### src/rtl/scan_sequencer.sv
// Dwell-timed 2-bit select scanner driving a 2x4 decoder (A, E).
// Optional inter-code blanking cycle enabled by defining SCAN_BLANK_EN.
module scan_sequencer #(
  parameter int unsigned DWELL = 4
) (
  input  logic       clk,
  input  logic       rst,
  input  logic       run,
  input  logic       step,
  output logic [1:0] A,
  output logic       E,
  output logic       wrap,
  output logic       busy
);

  localparam logic [1:0] S_IDLE  = 2'd0;
  localparam logic [1:0] S_SCAN  = 2'd1;
  localparam logic [1:0] S_STEP  = 2'd2;
`ifdef SCAN_BLANK_EN
  localparam logic [1:0] S_BLANK = 2'd3;
`endif

  localparam logic [15:0] LAST = 16'(DWELL - 1);

  logic [1:0]  state, nstate;
  logic [15:0] cnt;
  logic        in_dwell, boundary;

  assign in_dwell = (state == S_SCAN) || (state == S_STEP);
  assign boundary = in_dwell && (cnt == LAST);

  always_comb begin
    nstate = state;
    case (state)
      S_IDLE: begin
        if (run)       nstate = S_SCAN;
        else if (step) nstate = S_STEP;
      end
      S_SCAN: begin
        if (boundary) begin
`ifdef SCAN_BLANK_EN
          nstate = run ? S_BLANK : S_IDLE;
`else
          nstate = run ? S_SCAN : S_IDLE;
`endif
        end
      end
      S_STEP: begin
        if (boundary) nstate = S_IDLE;
      end
`ifdef SCAN_BLANK_EN
      S_BLANK: nstate = run ? S_SCAN : S_IDLE;
`endif
      default: nstate = S_IDLE;
    endcase
  end

  // Outputs are registered from the next state so they line up with the state register.
  always_ff @(posedge clk or posedge rst) begin
    if (rst) begin
      state <= S_IDLE;
      cnt   <= '0;
      A     <= '0;
      E     <= 1'b0;
      wrap  <= 1'b0;
      busy  <= 1'b0;
    end else begin
      state <= nstate;
      E     <= (nstate == S_SCAN) || (nstate == S_STEP);
      busy  <= (nstate != S_IDLE);
      wrap  <= boundary && (A == 2'd3);
      if (boundary) A <= A + 2'd1;
      if (boundary || !in_dwell) cnt <= '0;
      else                       cnt <= cnt + 16'd1;
    end
  end

endmodule

### config.mk
export PLATFORM = asap7
export DESIGN_NAME = scan_sequencer
export DESIGN_NICKNAME = d
export VERILOG_FILES = /design/src/rtl/scan_sequencer.sv
export SDC_FILE = /design/constraint.sdc
export NUM_CORES = 1
export LEC_CHECK = 0
export BUFFER_PORTS_ARGS = -buffer_cell BUFx2_ASAP7_75t_R
export CORE_UTILIZATION = 53
export CORNER = TC
export CTS_CLUSTER_DIAMETER = 40
export CTS_CLUSTER_SIZE = 14
export DETAILED_ROUTE_END_ITERATION = 6
export GPL_TIMING_DRIVEN = 0
export PLACE_DENSITY = 0.76
export SYNTH_ARGS = -nofsm -noshare
export SYNTH_HDL_FRONTEND = slang
export SYNTH_SLANG_ARGS = --single-unit
### constraint.sdc
# times in ps, capacitances in fF
create_clock -name clk -period 270 [get_ports clk]
set_input_delay 27 -clock clk [delete_from_list [all_inputs] [get_ports clk]]
set_output_delay 27 -clock clk [all_outputs]
set_load 0.5 [all_outputs]
### asap7_excerpts/config.mk
# From asap7/config.mk (excerpt)
# The design's config.mk overrides what is set with ?=.
export DONT_USE_CELLS          = *x1p*_ASAP7* *xp*_ASAP7*
export DONT_USE_CELLS          += SDF* ICG*
export IO_PLACER_H             ?= M4
export IO_PLACER_V             ?= M5
export PLACE_DENSITY ?= 0.60
export MIN_ROUTING_LAYER       ?= M2
export MIN_CLK_ROUTING_LAYER   ?= M4
export MAX_ROUTING_LAYER       ?= M7
### asap7_excerpts/tech.lef
# From asap7/lef/asap7_tech_1x_201209.lef (excerpt)
LAYER M2
  TYPE ROUTING ;
  DIRECTION HORIZONTAL ;
  WIDTH 0.018 ;
  PITCH 0.045 0.036 ;
END M2
LAYER M3
  TYPE ROUTING ;
  DIRECTION VERTICAL ;
  PITCH 0.036 ;
  WIDTH 0.018 ;
END M3
LAYER M4
  TYPE ROUTING ;
  DIRECTION HORIZONTAL ;
  PITCH 0.048 ;
  WIDTH 0.024 ;
END M4
LAYER M5
  TYPE ROUTING ;
  DIRECTION VERTICAL ;
  PITCH 0.048 ;
  WIDTH 0.024 ;
END M5
LAYER M6
  TYPE ROUTING ;
  DIRECTION HORIZONTAL ;
  PITCH 0.064 ;
  WIDTH 0.032 ;
END M6
LAYER M7
  TYPE ROUTING ;
  DIRECTION VERTICAL ;
  PITCH 0.064 ;
  WIDTH 0.032 ;
  TYPE ROUTING ;
  DIRECTION VERTICAL ;
END M7
# From asap7/lef/asap7sc7p5t_28_R_1x_220121a.lef (excerpt)
SITE asap7sc7p5t
  CLASS CORE ;
  SIZE 0.054 BY 0.270 ;
END asap7sc7p5t
### asap7_excerpts/setRC.tcl
# From asap7/setRC.tcl (excerpt)
# kohm/um and fF/um, for estimates until the routed wires are extracted.
set_layer_rc -layer M2 -resistance 4.62311E-02 -capacitance 1.84542E-01
set_layer_rc -layer M3 -resistance 3.63251E-02 -capacitance 1.53955E-01
set_layer_rc -layer M4 -resistance 2.03083E-02 -capacitance 1.89434E-01
set_layer_rc -layer M5 -resistance 1.93005E-02 -capacitance 1.71593E-01
set_layer_rc -layer M6 -resistance 1.18619E-02 -capacitance 1.76146E-01
set_layer_rc -layer M7 -resistance 1.25311E-02 -capacitance 1.47030E-01
set_wire_rc -signal -resistance 3.23151E-02 -capacitance 1.73323E-01
set_wire_rc -clock -resistance 5.13971E-02 -capacitance 1.44549E-01
### asap7_excerpts/cells.lib
/* Parts of the Liberty data used for synthesis and timing (excerpt, values as in the source).
   Cells: for some kinds of gate, the type with the most instances after synthesis (run 1). It also
   covers part of the worst setup path after synthesis (run 1). Some of that path's arcs have their
   delay table, with only the index points near the path's slews and loads. Where several tables fit
   an arc's edges, the slowest sets its delay; tables that set no delay on this path are left out.
   Units and nominal conditions, the same in each file, are given once. Everything else is left out.
   */
/* asap7/lib/NLDM/asap7sc7p5t_INVBUF_RVT_TT_nldm_220122.lib.gz */
library (asap7sc7p5t_INVBUF_RVT_TT_nldm_211120) {
  delay_model : table_lookup;
  capacitive_load_unit (1,ff);
  leakage_power_unit : "1pW";
  time_unit : "1ps";
  voltage_unit : "1V";
  input_threshold_pct_fall : 50;
  input_threshold_pct_rise : 50;
  nom_temperature : 25;
  nom_voltage : 0.7;
  output_threshold_pct_fall : 50;
  output_threshold_pct_rise : 50;
  slew_lower_threshold_pct_fall : 10;
  slew_lower_threshold_pct_rise : 10;
  slew_upper_threshold_pct_fall : 90;
  slew_upper_threshold_pct_rise : 90;
  operating_conditions (PVT_0P7V_25C) {
    process : 1;
    temperature : 25;
    voltage : 0.7;
  }
  cell (INVx1_ASAP7_75t_R) {
    area : 0.04374;
    leakage_power () {
      value : 51.1588;
    }
    pin (Y) {
      direction : output;
      function : "!A";
      max_capacitance : 46.08;
    }
    pin (A) {
      direction : input;
      capacitance : 0.619928;
    }
  }
}
/* asap7/lib/NLDM/asap7sc7p5t_OA_RVT_TT_nldm_211120.lib.gz */
library (asap7sc7p5t_OA_RVT_TT_nldm_211120) {
  cell (OAI21x1_ASAP7_75t_R) {
    area : 0.11664;
    leakage_power () {
      value : 140.085;
    }
    pin (Y) {
      direction : output;
      function : "(!A1 * !A2) + (!B)";
      max_capacitance : 46.08;
    }
    pin (A1) {
      direction : input;
      capacitance : 1.1124;
    }
    pin (A2) {
      direction : input;
      capacitance : 0.952497;
    }
    pin (B) {
      direction : input;
      capacitance : 1.25069;
    }
  }
}
/* asap7/lib/NLDM/asap7sc7p5t_SEQ_RVT_TT_nldm_220123.lib */
library (asap7sc7p5t_SEQ_RVT_TT_nldm_220123) {
  lu_table_template (delay_template_7x7) {
    variable_1 : input_net_transition;
    variable_2 : total_output_net_capacitance;
  }
  cell (DFFASRHQNx1_ASAP7_75t_R) {
    area : 0.37908;
    leakage_power () {
      value : 288.555;
    }
    pin (QN) {
      direction : output;
      function : "IQN";
      max_capacitance : 46.08;
      timing () {
        related_pin : "CLK";
        timing_sense : non_unate;
        timing_type : rising_edge;
        cell_fall (delay_template_7x7) {
          index_1 ("5, 10");
          index_2 ("1.44, 2.88, 5.76");
          values ( \
            "58.133, 67.2161, 80.6453", \
            "59.8579, 68.9454, 82.3745" \
          );
        }
      }
    }
    pin (CLK) {
      direction : input;
      capacitance : 0.462899;
    }
    pin (D) {
      direction : input;
      capacitance : 0.561679;
    }
    pin (RESETN) {
      direction : input;
      capacitance : 0.73979;
    }
    pin (SETN) {
      direction : input;
      capacitance : 1.07945;
    }
    ff (IQN,IQNN) {
      clear : "!SETN";
      clocked_on : "CLK";
      next_state : "!D";
      preset : "!RESETN";
    }
  }
}
/* asap7/lib/NLDM/asap7sc7p5t_SIMPLE_RVT_TT_nldm_211120.lib.gz */
library (asap7sc7p5t_SIMPLE_RVT_TT_nldm_211120) {
  lu_table_template (delay_template_7x7_x1) {
    variable_1 : input_net_transition;
    variable_2 : total_output_net_capacitance;
  }
  cell (AND2x4_ASAP7_75t_R) {
    area : 0.1458;
    pin (Y) {
      direction : output;
      function : "(A * B)";
      max_capacitance : 184.32;
      timing () {
        related_pin : "B";
        timing_sense : positive_unate;
        timing_type : combinational;
        cell_rise (delay_template_7x7_x1) {
          index_1 ("5, 10, 20");
          index_2 ("2.88, 5.76");
          values ( \
            "18.6756, 22.2682", \
            "20.1789, 23.7591", \
            "23.3771, 26.9482" \
          );
        }
      }
    }
    pin (A) {
      direction : input;
      capacitance : 1.02282;
    }
    pin (B) {
      direction : input;
      capacitance : 0.986417;
    }
  }
  cell (AND3x1_ASAP7_75t_R) {
    area : 0.08748;
    leakage_power () {
      value : 100.76;
    }
    pin (Y) {
      direction : output;
      function : "(A * B * C)";
      max_capacitance : 46.08;
    }
    pin (A) {
      direction : input;
      capacitance : 0.589755;
    }
    pin (B) {
      direction : input;
      capacitance : 0.553015;
    }
    pin (C) {
      direction : input;
      capacitance : 0.55229;
    }
  }
  cell (NAND2x1_ASAP7_75t_R) {
    area : 0.08748;
    leakage_power () {
      value : 91.2355;
    }
    pin (Y) {
      direction : output;
      function : "(!A) + (!B)";
      max_capacitance : 46.08;
    }
    pin (A) {
      direction : input;
      capacitance : 0.990183;
    }
    pin (B) {
      direction : input;
      capacitance : 0.990331;
    }
  }
  cell (OR5x1_ASAP7_75t_R) {
    area : 0.11664;
    pin (Y) {
      direction : output;
      function : "(A) + (B) + (C) + (D) + (E)";
      max_capacitance : 46.08;
      timing () {
        related_pin : "A";
        timing_sense : positive_unate;
        timing_type : combinational;
        cell_fall (delay_template_7x7_x1) {
          index_1 ("20, 40, 80");
          index_2 ("2.88, 5.76");
          values ( \
            "51.4692, 63.3391", \
            "56.6735, 68.7139", \
            "66.1094, 78.1715" \
          );
        }
      }
      timing () {
        related_pin : "E";
        timing_sense : positive_unate;
        timing_type : combinational;
        cell_fall (delay_template_7x7_x1) {
          index_1 ("40, 80");
          index_2 ("1.44, 2.88, 5.76");
          values ( \
            "56.1852, 63.4548, 75.3126", \
            "61.1164, 68.4875, 80.4544" \
          );
        }
      }
    }
    pin (A) {
      direction : input;
      capacitance : 0.516661;
    }
    pin (B) {
      direction : input;
      capacitance : 0.469667;
    }
    pin (C) {
      direction : input;
      capacitance : 0.468006;
    }
    pin (D) {
      direction : input;
      capacitance : 0.468636;
    }
    pin (E) {
      direction : input;
      capacitance : 0.505944;
    }
  }
  cell (XOR2x2_ASAP7_75t_R) {
    area : 0.16038;
    pin (Y) {
      direction : output;
      function : "(A * !B) + (!A * B)";
      max_capacitance : 92.16;
      timing () {
        related_pin : "B";
        timing_sense : negative_unate;
        timing_type : combinational;
        when : "A";
        cell_rise (delay_template_7x7_x1) {
          index_1 ("20, 40");
          index_2 ("1.44, 2.88");
          values ( \
            "37.7394, 41.5295", \
            "43.6157, 47.4716" \
          );
        }
      }
    }
    pin (A) {
      direction : input;
      capacitance : 0.920837;
    }
    pin (B) {
      direction : input;
      capacitance : 0.972031;
    }
  }
}
# [Cells and area after synthesis (run 1), for the excerpt's cell types]
[synth_cells_by_type] cell_type="DFFASRHQNx1" n=22 area_um2=8.340
[synth_cells_by_type] cell_type="AND3x1" n=12 area_um2=1.050
[synth_cells_by_type] cell_type="INVx1" n=7 area_um2=0.306
[synth_cells_by_type] cell_type="OAI21x1" n=6 area_um2=0.700
[synth_cells_by_type] cell_type="NAND2x1" n=6 area_um2=0.525
[synth_cells_by_type] cell_type="XOR2x2" n=4 area_um2=0.642
[synth_cells_by_type] cell_type="AND2x4" n=2 area_um2=0.292
[synth_cells_by_type] cell_type="OR5x1" n=2 area_um2=0.233
[synth_cells_by_type] cell_type="types not in the excerpt (17)" n=36 area_um2=3.776
[synth_cells_by_type] cell_type="total" n=97 area_um2=15.863

# [Worst setup path after synthesis (run 1), arc by arc]
# Ideal clock, no wire load.
[synth_path_start] path_type="reg-to-reg" launch_clock_arrival_ps=0.0
[synth_arcs] cell_type="DFFASRHQNx1" pins="CLK->QN" edges="rise->fall" in_slew_ps=0.0 load_fF=4.59 arc_delay_ps=73.5
[synth_arcs] cell_type="OR5x1" pins="A->Y" edges="fall->fall" in_slew_ps=49.0 load_fF=4.23 arc_delay_ps=64.4
[synth_arcs] cell_type="OR5x1" pins="E->Y" edges="fall->fall" in_slew_ps=40.5 load_fF=2.46 arc_delay_ps=61.4
[synth_arcs] cell_type="XOR2x2" pins="B->Y" edges="fall->rise" in_slew_ps=28.8 load_fF=0.99 arc_delay_ps=39.1
[synth_arcs] cell_type="AND2x4" pins="B->Y" edges="rise->rise" in_slew_ps=11.2 load_fF=0.56 arc_delay_ps=17.7
[synth_capture] t_arrival_ps=256.1 t_required_ps=251.5 slack_ps=-4.6

==> results of run 1 <==
## synthesized netlist by cell type (2+ instances only)
library cell,instances
XNOR2x2,2
XOR2x2,4
INVx1,7
OR2x2,4
NAND2x1,6
AND2x4,2
AND2x2,2
OR5x1,2
DFFASRHQNx1,22
OAI21x1,6
AND4x1,4
OR3x1,5
OA211x2,2
AND3x2,2
OA21x2,2
OR4x1,3
AOI21x1,3
AND3x1,12
## metal layers
metal	GRT usage, %	vias up	share of wire, %
M7	0	-	0
M6	0	0	0
M5	2.44	0	3.2
M4	1.16	10	6.7
M3	12.3	57	53
M2	13.1	603	37
M1	-	402	-
## metrics by stage
stage / cells / setup slack, ps / power, mW / hold slack, ps / setup TNS [ps]
after global routing: 177 / -1.32 / 0.320 / 8.13 / -1.32
after global placement: 164 / -16.8 / 0.246 / 57.8 / -44.8
final: 177 / 1.69 / 0.307 / 11.1 / 0
after detailed placement: 164 / -17.1 / 0.249 / 58.0 / -45.9
after CTS: 177 / 0.110 / 0.309 / 9.82 / 0
after floorplan: 118 / -4.62 / 0.224 / 37.8 / -8.33
## registers in the layout, indices dropped and copies added, names as in the netlist
| name | count |
|---|---|
| A | 2 |
| cnt | 16 |
| state | 2 |
| wrap | 1 |
| E | 1 |
## critical path, delay by kind of cell, from the launching register on
| kind | cells | cell delay (ps) |
|---|---|---|
| xor gates and xnor gates | 1 | 40 |
| and+or+nand+nor | 3 | 143 |
| DFF | 1 | 68 |
## power groups by stage
stage	registers [mW]	logic, mW	clock network, mW
3_3_place_gp	0.122	0.124	0
5_1_grt	0.112	0.160	0.0469
4_1_cts	0.111	0.154	0.0438
3_5_place_dp	0.123	0.126	0
6_report	0.111	0.153	0.0433
2_1_floorplan	0.120	0.104	0
## area by class of cell
class,count,share of cell area (%)
repair buffers,17,6.94
flip-flops and latches,22,42.7
clock buffers,3,1.12
multi-input cells,65,35.9
well taps,38,5.67
tie cells,22,4.93
plain buffers,2,0.821
inverters,7,1.57
clock inverters,1,0.373
## worst paths after layout
kind | from | endpoint | slack (ps)
setup / recovery | cnt[4] | cnt[9] | 2
hold reg to reg | cnt[15] | cnt[15] | 73
max in group asynchronous | rst | cnt[8] | 220
hold / removal | step | state[1] | 11
setup reg to reg | cnt[4] | cnt[9] | 2
min in group asynchronous | rst | cnt[3] | 15
## placed cells by master, fill, tap and decap left out, types with 3 or more instances in the layout
cell / count
DFFASRHQNx1: 22
TIEHIx1: 22
BUFx2: 13
AND3x1: 12
BUFx3: 9
INVx1: 7
OAI21x1: 6
NAND2x1: 6
OR3x1: 5
AND4x1: 4
XOR2x2: 4
OR2x2: 4
AOI21x1: 3
OR4x1: 3
## cell families (layout without fill, tap and decap cells)
| logic type | after synthesis | after routing | share of synthesized area (%) |
|---|---|---|---|
| DFF | 22 | 22 | 52.6 |
| and+or+nand+nor | 45 | 45 | 28.2 |
| xor gates and xnor gates | 6 | 6 | 6.07 |
| buffers and inverters | 9 | 30 | 2.94 |
| AOI/OAI and AO/OA | 14 | 14 | 9.93 |
| other | 1 | 22 | 0.276 |
## repair_timing
item,4_1_cts,5_1_grt
cloned,0,0
hold buffers,1,0
endpoints found under the hold margin,1,0
endpoints found under the setup margin,9,1
pin swaps,2,3
setup buffers,8,0
==> results.sh, run 1 <==
export IMPL_h_tree_depth=1
export IMPL_final_cell_area_sq_um=19.5
export IMPL_rsz0062_at_grt="true"
export IMPL_wl_m2_um=93
export IMPL_grt_overflow_total=0
export IMPL_n_fill_cell=144
export IMPL_crit_type="reg2reg"
export IMPL_dpl_hpwl_um=179
export IMPL_dieArea_sq_um=55.8
export IMPL_async_reset_ff_share_pct=100
export IMPL_root_buffer="BUFx2"
export IMPL_final_hold_viol_count=0
export IMPL_num_nets_final=144
export IMPL_drt_iter0_markers=11
export IMPL_insertedDiodeCount=0
export IMPL_ant_nets=0
export IMPL_numPortBuffers=8
export IMPL_end_kind="flip-flop"
export IMPL_cpPeakStageDelay_ps=68
export IMPL_ys_flop_type="DFFASRHQNx1"
export IMPL_worstMarginPinSlew_ps=181
export IMPL_fin_worst_skew_ps=5.10
export IMPL_p_int_uw=189
export IMPL_core_area_sq_um=27.7
export IMPL_post_synth_top_area_fraction_pct=52.6
export IMPL_grt_use_total_pct=5.95
export IMPL_worstPathCellList="OR5x1 > OR5x1 > XOR2x2 > AND2x4"
export IMPL_route_detailed_vias_per_inst=6.06
export IMPL_power_leakage_nw=13.6
export IMPL_cts_sinks=22
export IMPL_cts_tree="done"
export IMPL_switchingPower_uw=118
export IMPL_fin_crit_sh_pct=99.4
export IMPL_cts_buffers=3
export IMPL_max_freq_ghz=3.73
export IMPL_switching_share_pct=38.5
export IMPL_post_route_util_pct=70.5
export IMPL_first_pass_iters=2
export IMPL_cts_resized=0
export IMPL_gp_congestion=0.469
export IMPL_ys_ff_latch=22
export IMPL_num_io_pins=9
export IMPL_seq_area_frac_synth_pct=52.6
export IMPL_crit_top_cell="OR5x1"
export IMPL_wire_per_inst_um=1.43
export IMPL_wl_m3_um=133
export IMPL_multi_input_area_sq_um=7.01
export IMPL_vias=1072
export IMPL_start_util_pct=57.3
export IMPL_required_ps=303
export IMPL_drv_cap=0
export IMPL_worstSetupStartpointType="flip-flop"
export IMPL_final_max_slew_viol_count=0
export IMPL_seq_area_sq_um=8.34
export IMPL_fin_crit_ps=268
export IMPL_cts_reportedPaths_clkPinSlew_ps=39
export IMPL_combPwrFrac_pct=49.8
export IMPL_ir_drop_mv=9.22
export IMPL_cp_max_fo=5
export IMPL_ys_warn_count=1
export IMPL_clock_path_buffers=2
export IMPL_wl_m4_um=17
export IMPL_power_density_nw_per_um2=15700
export IMPL_routed_wl_um=253
export IMPL_avgSynthCellArea_sq_um=0.164
export IMPL_clkPwrFrac_pct=14.1
export IMPL_maxSlewHeadroom_pct=43.4
export IMPL_min_delay_path_depth=3
export IMPL_drive_gt1_share_pct=32.4
export IMPL_grt_pass1_wl_um=444
export IMPL_dieWidth_um=7.47
export IMPL_run_status="complete, no violations"
export IMPL_yosysTopAreaCell="DFFASRHQNx1"
export IMPL_grt_pass1_vias=991
export IMPL_drcViolationCount=0
export IMPL_syn_area_sq_um=15.9
export IMPL_grt_max_degree=23
export IMPL_arrival_ps=302
export IMPL_fp_row_count=19
export IMPL_reg2regPathDepth=4
export IMPL_postSynthCellCount=97
export IMPL_slowest_stage="DFFASRHQNx1"
export IMPL_setup_violations=0
export IMPL_synthTopCellsByArea="DFFASRHQNx1 (53%), AND3x1 (6.6%), OAI21x1 (4.4%)"
export IMPL_worstHoldPathType="in2reg"
export IMPL_yosysUniqueCellTypes=25
export IMPL_placed_area_sq_um=18.5
export IMPL_worstSkewPairLatency_ps=49
export IMPL_chipHeight_um=7.47
export IMPL_area_delta_synth_final_pct=23.2
export IMPL_seq_power_share_pct=36.1
Power figures use the tool's default switching activity.
==> run 2: changes to the inputs <==
- CORE_UTILIZATION: 53 -> 50
- CTS_CLUSTER_DIAMETER: 40 -> 10
- PLACE_DENSITY: 0.76 -> 0.73
- RECOVER_POWER: unset -> 25
==> results.sh, run 2 (same netlist as run 1, synthesis figures left out) <==
export IMPL_run_status="complete, no violations"
export IMPL_cpPeakStageDelay_ps=81
export IMPL_grt_pass1_wl_um=438
export IMPL_cp_num_buf_inv=0
export IMPL_max_freq_ghz=3.78
export IMPL_num_nets_final=150
export IMPL_chipHeight_um=7.63
export IMPL_pre_cts_slack_ps=-17.9
export IMPL_worstSetupStartpointType="flip-flop"
export IMPL_dieWidth_um=7.63
export IMPL_route_detailed_vias_per_inst=5.74
export IMPL_gp_congestion=0.475
export IMPL_insertedDiodeCount=0
export IMPL_most_common_layout_cells="DFFASRHQNx1 (22), TIEHIx1 (22), BUFx3 (15)"
export IMPL_drt_iter0_markers=8
export IMPL_cts_reportedPaths_clkPinSlew_ps=36
export IMPL_required_ps=303
export IMPL_fin_crit_ps=265
export IMPL_fp_row_count=20
export IMPL_top_layer="M5"
export IMPL_worstHoldPathType="in2reg"
export IMPL_p_int_uw=199
export IMPL_area_delta_synth_final_pct=27.5
export IMPL_worstMarginPinSlew_ps=181
export IMPL_crit_type="reg2reg"
export IMPL_start_util_pct=52.8
export IMPL_seq_power_share_pct=35.2
export IMPL_clock_path_buffers=2
export IMPL_cts_buffers=3
export IMPL_switching_share_pct=37.0
export IMPL_switchingPower_uw=117
export IMPL_power_density_nw_per_um2=15700
export IMPL_wire_per_inst_um=1.43
export IMPL_cts_tree="done"
export IMPL_clkPwrFrac_pct=16.5
export IMPL_maxSlewHeadroom_pct=43.4
export IMPL_first_pass_iters=2
export IMPL_grt_use_total_pct=5.83
export IMPL_fin_crit_sh_pct=98.0
export IMPL_core_area_sq_um=30.0
export IMPL_worstSkewPairLatency_ps=48
export IMPL_end_kind="flip-flop"
export IMPL_drive_gt1_share_pct=35.2
export IMPL_critical_path_top_delay_family="simple AND/OR/NAND/NOR gates"
export IMPL_cp_max_fo=6
export IMPL_drcViolationCount=0
export IMPL_setup_violations=0
export IMPL_dieArea_sq_um=58.2
export IMPL_power_leakage_nw=15.0
export IMPL_largest_reg_flops=16
export IMPL_root_buffer="BUFx2"
export IMPL_ant_nets=0
export IMPL_vias=1061
export IMPL_reg_top3="cnt x16, A x2, state x2"
export IMPL_ir_drop_mv=7.45
export IMPL_grt_max_degree=23
export IMPL_grt_overflow_total=0
export IMPL_h_tree_depth=1
export IMPL_wl_m2_um=96
export IMPL_slowest_stage="DFFASRHQNx1"
export IMPL_dpl_hpwl_um=181
export IMPL_top_register="cnt"
export IMPL_final_cell_area_sq_um=20.2
export IMPL_worstPathCellList="OR4x1 > OR4x2 > XOR2x2 > AND2x4"
export IMPL_grt_pass1_vias=1028
export IMPL_numPortBuffers=8
export IMPL_fin_worst_skew_ps=4.34
export IMPL_rsz0062_at_grt="false"
export IMPL_cts_sinks=22
export IMPL_num_io_pins=9
export IMPL_wl_m4_um=18
export IMPL_arrival_ps=297
export IMPL_wl_m3_um=141
export IMPL_fin_ws_ps=5.46
export IMPL_combPwrFrac_pct=48.3
export IMPL_final_max_slew_viol_count=0
export IMPL_placed_area_sq_um=18.5
export IMPL_n_fill_cell=172
export IMPL_drv_cap=0
export IMPL_routed_wl_um=264
export IMPL_final_hold_viol_count=0
## run 2: metal layers
metal	global-route usage [%]	vias to the layer above
M7	0	-
M4	1.55	9
M3	12.9	46
M1	-	414
M2	11.6	592
M5	2.24	0
M6	0	0
## run 2: power groups by stage
stage	Combinational, mW	Sequential [mW]	Clock (mW)
floorplan	0.104	0.120	0
global placement	0.124	0.122	0
detailed placement	0.126	0.123	0
CTS	0.148	0.111	0.0533
global route	0.160	0.112	0.0558
finish	0.153	0.111	0.0523
## run 2: worst paths after layout
kind / from / to / slack, ps / cells after the start
worst max-delay path: cnt[7] / cnt[11] / 5 / 4
worst min-delay path: step / state[1] / 11 / 3
worst max register to register: cnt[7] / cnt[11] / 5 / 4
worst min register to register: cnt[4] / cnt[4] / 73 / 2
max in group asynchronous: rst / cnt[13] / 219 / 2
min in group asynchronous: rst / cnt[1] / 18 / 2
## run 2: worst min-delay path, cell delays in order
cell	delay, ps
BUFx2	16
AND3x1	14
OA21x2	22
## run 2: layout make-up
| cell class | count | area [sq um] | share of cell area, % |
|---|---|---|---|
| Buffer | 2 | 0.160 | 0.793 |
| Tap cell | 40 | 1.17 | 5.77 |
| Timing Repair Buffer | 23 | 1.88 | 9.30 |
| Clock buffer | 4 | 0.394 | 1.95 |
| Multi-Input combinational cell | 65 | 7.01 | 34.7 |
| Inverter | 7 | 0.306 | 1.51 |
| Tie cell | 22 | 0.962 | 4.76 |
| Sequential cell | 22 | 8.34 | 41.2 |
## run 2: repair_timing
| item | CTS | global route |
|---|---|---|
| setup buffers | 7 | 7 |
| setup endpoints to repair | 9 | 7 |
| hold buffers | 1 | 0 |
| endpoints found under the hold margin | 1 | 0 |
| pin swaps | 1 | 1 |
| resized for setup | 0 | 0 |
## run 2: metrics by stage
step	instances	power, mW	util (%)	TNS [ps]	hold slack, ps
global route	185	0.328	67.3	0	7.30
global placement	166	0.246	61.7	-47.1	57.4
detailed placement	166	0.249	61.7	-55.5	58.1
floorplan	118	0.224	-	-8.33	37.8
CTS	178	0.313	65.3	0	9.10
finish	185	0.316	67.3	0	11.0
==> run 3: changes to the inputs <==
- GPL_ROUTABILITY_DRIVEN: unset -> 0
- PLACE_DENSITY: 0.73 -> 0.84
==> results.sh, run 3 (same netlist as run 1, synthesis figures left out) <==
export IMPL_grt_pass1_vias=1010
export IMPL_fin_crit_sh_pct=97.7
export IMPL_crit_type="reg2reg"
export IMPL_cts_reportedPaths_clkPinSlew_ps=41
export IMPL_p_int_uw=193
export IMPL_drv_cap=0
export IMPL_power_leakage_nw=14.1
export IMPL_area_delta_synth_final_pct=25.2
export IMPL_first_pass_iters=2
export IMPL_grt_overflow_total=0
export IMPL_grt_busiest_layer="M2"
export IMPL_arrival_ps=296
export IMPL_n_fill_cell=151
export IMPL_max_freq_ghz=3.79
export IMPL_final_hold_viol_count=0
export IMPL_end_kind="flip-flop"
export IMPL_cts_tree="done"
export IMPL_maxSlewHeadroom_pct=42.3
export IMPL_route_detailed_vias_per_inst=5.75
export IMPL_worstHoldPathType="in2reg"
export IMPL_fp_row_count=20
export IMPL_worstSetupStartpointType="flip-flop"
export IMPL_dieWidth_um=7.63
export IMPL_grt_use_m4_pct=1.48
export IMPL_ant_nets=0
export IMPL_placed_area_sq_um=18.5
export IMPL_cts_sinks=22
export IMPL_dieArea_sq_um=58.2
export IMPL_m3_usage_pct=11.4
export IMPL_top_register="cnt"
export IMPL_cp_max_fo=6
export IMPL_routed_wl_um=249
export IMPL_ir_drop_mv=6.48
export IMPL_final_max_slew_viol_count=0
export IMPL_required_ps=302
export IMPL_start_util_pct=52.8
export IMPL_num_nets_final=147
export IMPL_fin_crit_ps=264
export IMPL_wire_per_inst_um=1.37
export IMPL_worstMarginPinSlew_ps=185
export IMPL_combPwrFrac_pct=50.9
export IMPL_h_tree_depth=1
export IMPL_power_density_nw_per_um2=15800
export IMPL_setup_violations=0
export IMPL_grt_pass1_wl_um=423
export IMPL_chipHeight_um=7.63
export IMPL_reg2reg_slack_ps=6
export IMPL_most_common_layout_cells="DFFASRHQNx1 (22), TIEHIx1 (22), BUFx2 (13)"
export IMPL_run_status="complete, no violations"
export IMPL_dpl_hpwl_um=176
export IMPL_post_route_util_pct=66.1
export IMPL_reg_top3="cnt x16, A x2, state x2"
export IMPL_seq_power_share_pct=35.2
export IMPL_grt_max_degree=23
export IMPL_drcViolationCount=0
export IMPL_grt_use_m2_pct=12.0
export IMPL_drive_gt1_share_pct=33.8
export IMPL_rsz0062_at_grt="false"
export IMPL_final_cell_area_sq_um=19.9
export IMPL_p_total_uw=313
export IMPL_clkPwrFrac_pct=13.8
export IMPL_core_area_sq_um=30.0
export IMPL_cts_buffers=3
export IMPL_root_buffer="BUFx2"
export IMPL_switching_share_pct=38.2
export IMPL_grt_use_total_pct=5.55
export IMPL_hold_slack_ps=8.11
export IMPL_worstSkewPairLatency_ps=49
export IMPL_switchingPower_uw=120
export IMPL_fin_tns_setup_ps=0
export IMPL_drt_iter0_markers=20
export IMPL_clock_path_buffers=2
export IMPL_num_io_pins=9
export IMPL_insertedDiodeCount=0
export IMPL_largest_reg_flops=16
export IMPL_vias=1046
export IMPL_fin_worst_skew_ps=6.07
export IMPL_numPortBuffers=8
-- run 3: cell count changes in the layout (fill, tap and decap cells not counted) --
cell | previous run | this run
INVx3 | 0 | 1
BUFx3 | 15 | 12
BUFx8 | 1 | 0
-- run 3: through the flow --
step	std cells	setup WS, ps
2_1_floorplan	118	-4.62
3_3_place_gp	166	-13.7
3_5_place_dp	166	-15.5
4_1_cts	179	3.59
5_1_grt	182	0.653
6_report	182	6.17
-- run 3: critical path, stage by stage (launching register included) --
cell and delay [ps]:
DFFASRHQNx1 69, OR5x1 61, OR4x2 57, XOR2x2 39, AND2x4 18
-- run 3: repair_timing --
action,in CTS,in global routing
hold buffers,1,0
cloned,0,0
setup buffers,8,3
hold endpoints to repair,1,0
endpoints found under the setup margin,8,6
gates resized for setup,0,0
pin swaps,1,5
-- run 3: worst paths after layout --
kind,from,cells past startpoint,end
setup / recovery,cnt[3],4,cnt[11]
hold / removal,step,3,state[1]
setup reg to reg,cnt[3],4,cnt[11]
hold reg to reg,state[0],1,state[1]
max in group asynchronous,rst,2,cnt[10]
min in group asynchronous,rst,2,cnt[2]
-- run 3: routing by layer --
metal / share of wire [%] / routed length, um / up-vias
M7: 0 / 0 / -
M6: 0 / 0 / 0
M5: 2.4 / 6 / 0
M4: 7.2 / 18 / 7
M3: 52 / 129 / 49
M2: 38 / 94 / 582
M1: - / - / 408
-- run 3: power by group through the flow --
stage	clock network (mW)	registers, mW	logic [mW]
after CTS	0.0437	0.110	0.151
after global placement	0	0.122	0.123
after floorplan	0	0.120	0.104
after global routing	0.0465	0.112	0.167
final	0.0432	0.110	0.159
after detailed placement	0	0.123	0.125
-- run 3: layout make-up --
| class | count | area, sq um | share of cell area, % |
|---|---|---|---|
| multi-input combinational | 65 | 7.01 | 35.3 |
| buffer | 2 | 0.160 | 0.808 |
| inverter | 7 | 0.306 | 1.54 |
| tap | 40 | 1.17 | 5.87 |
| clock inverter | 1 | 0.0729 | 0.367 |
| timing repair buffer | 20 | 1.62 | 8.15 |
| tie | 22 | 0.962 | 4.85 |
| sequential | 22 | 8.34 | 42.0 |
| clock buffer | 3 | 0.219 | 1.10 |
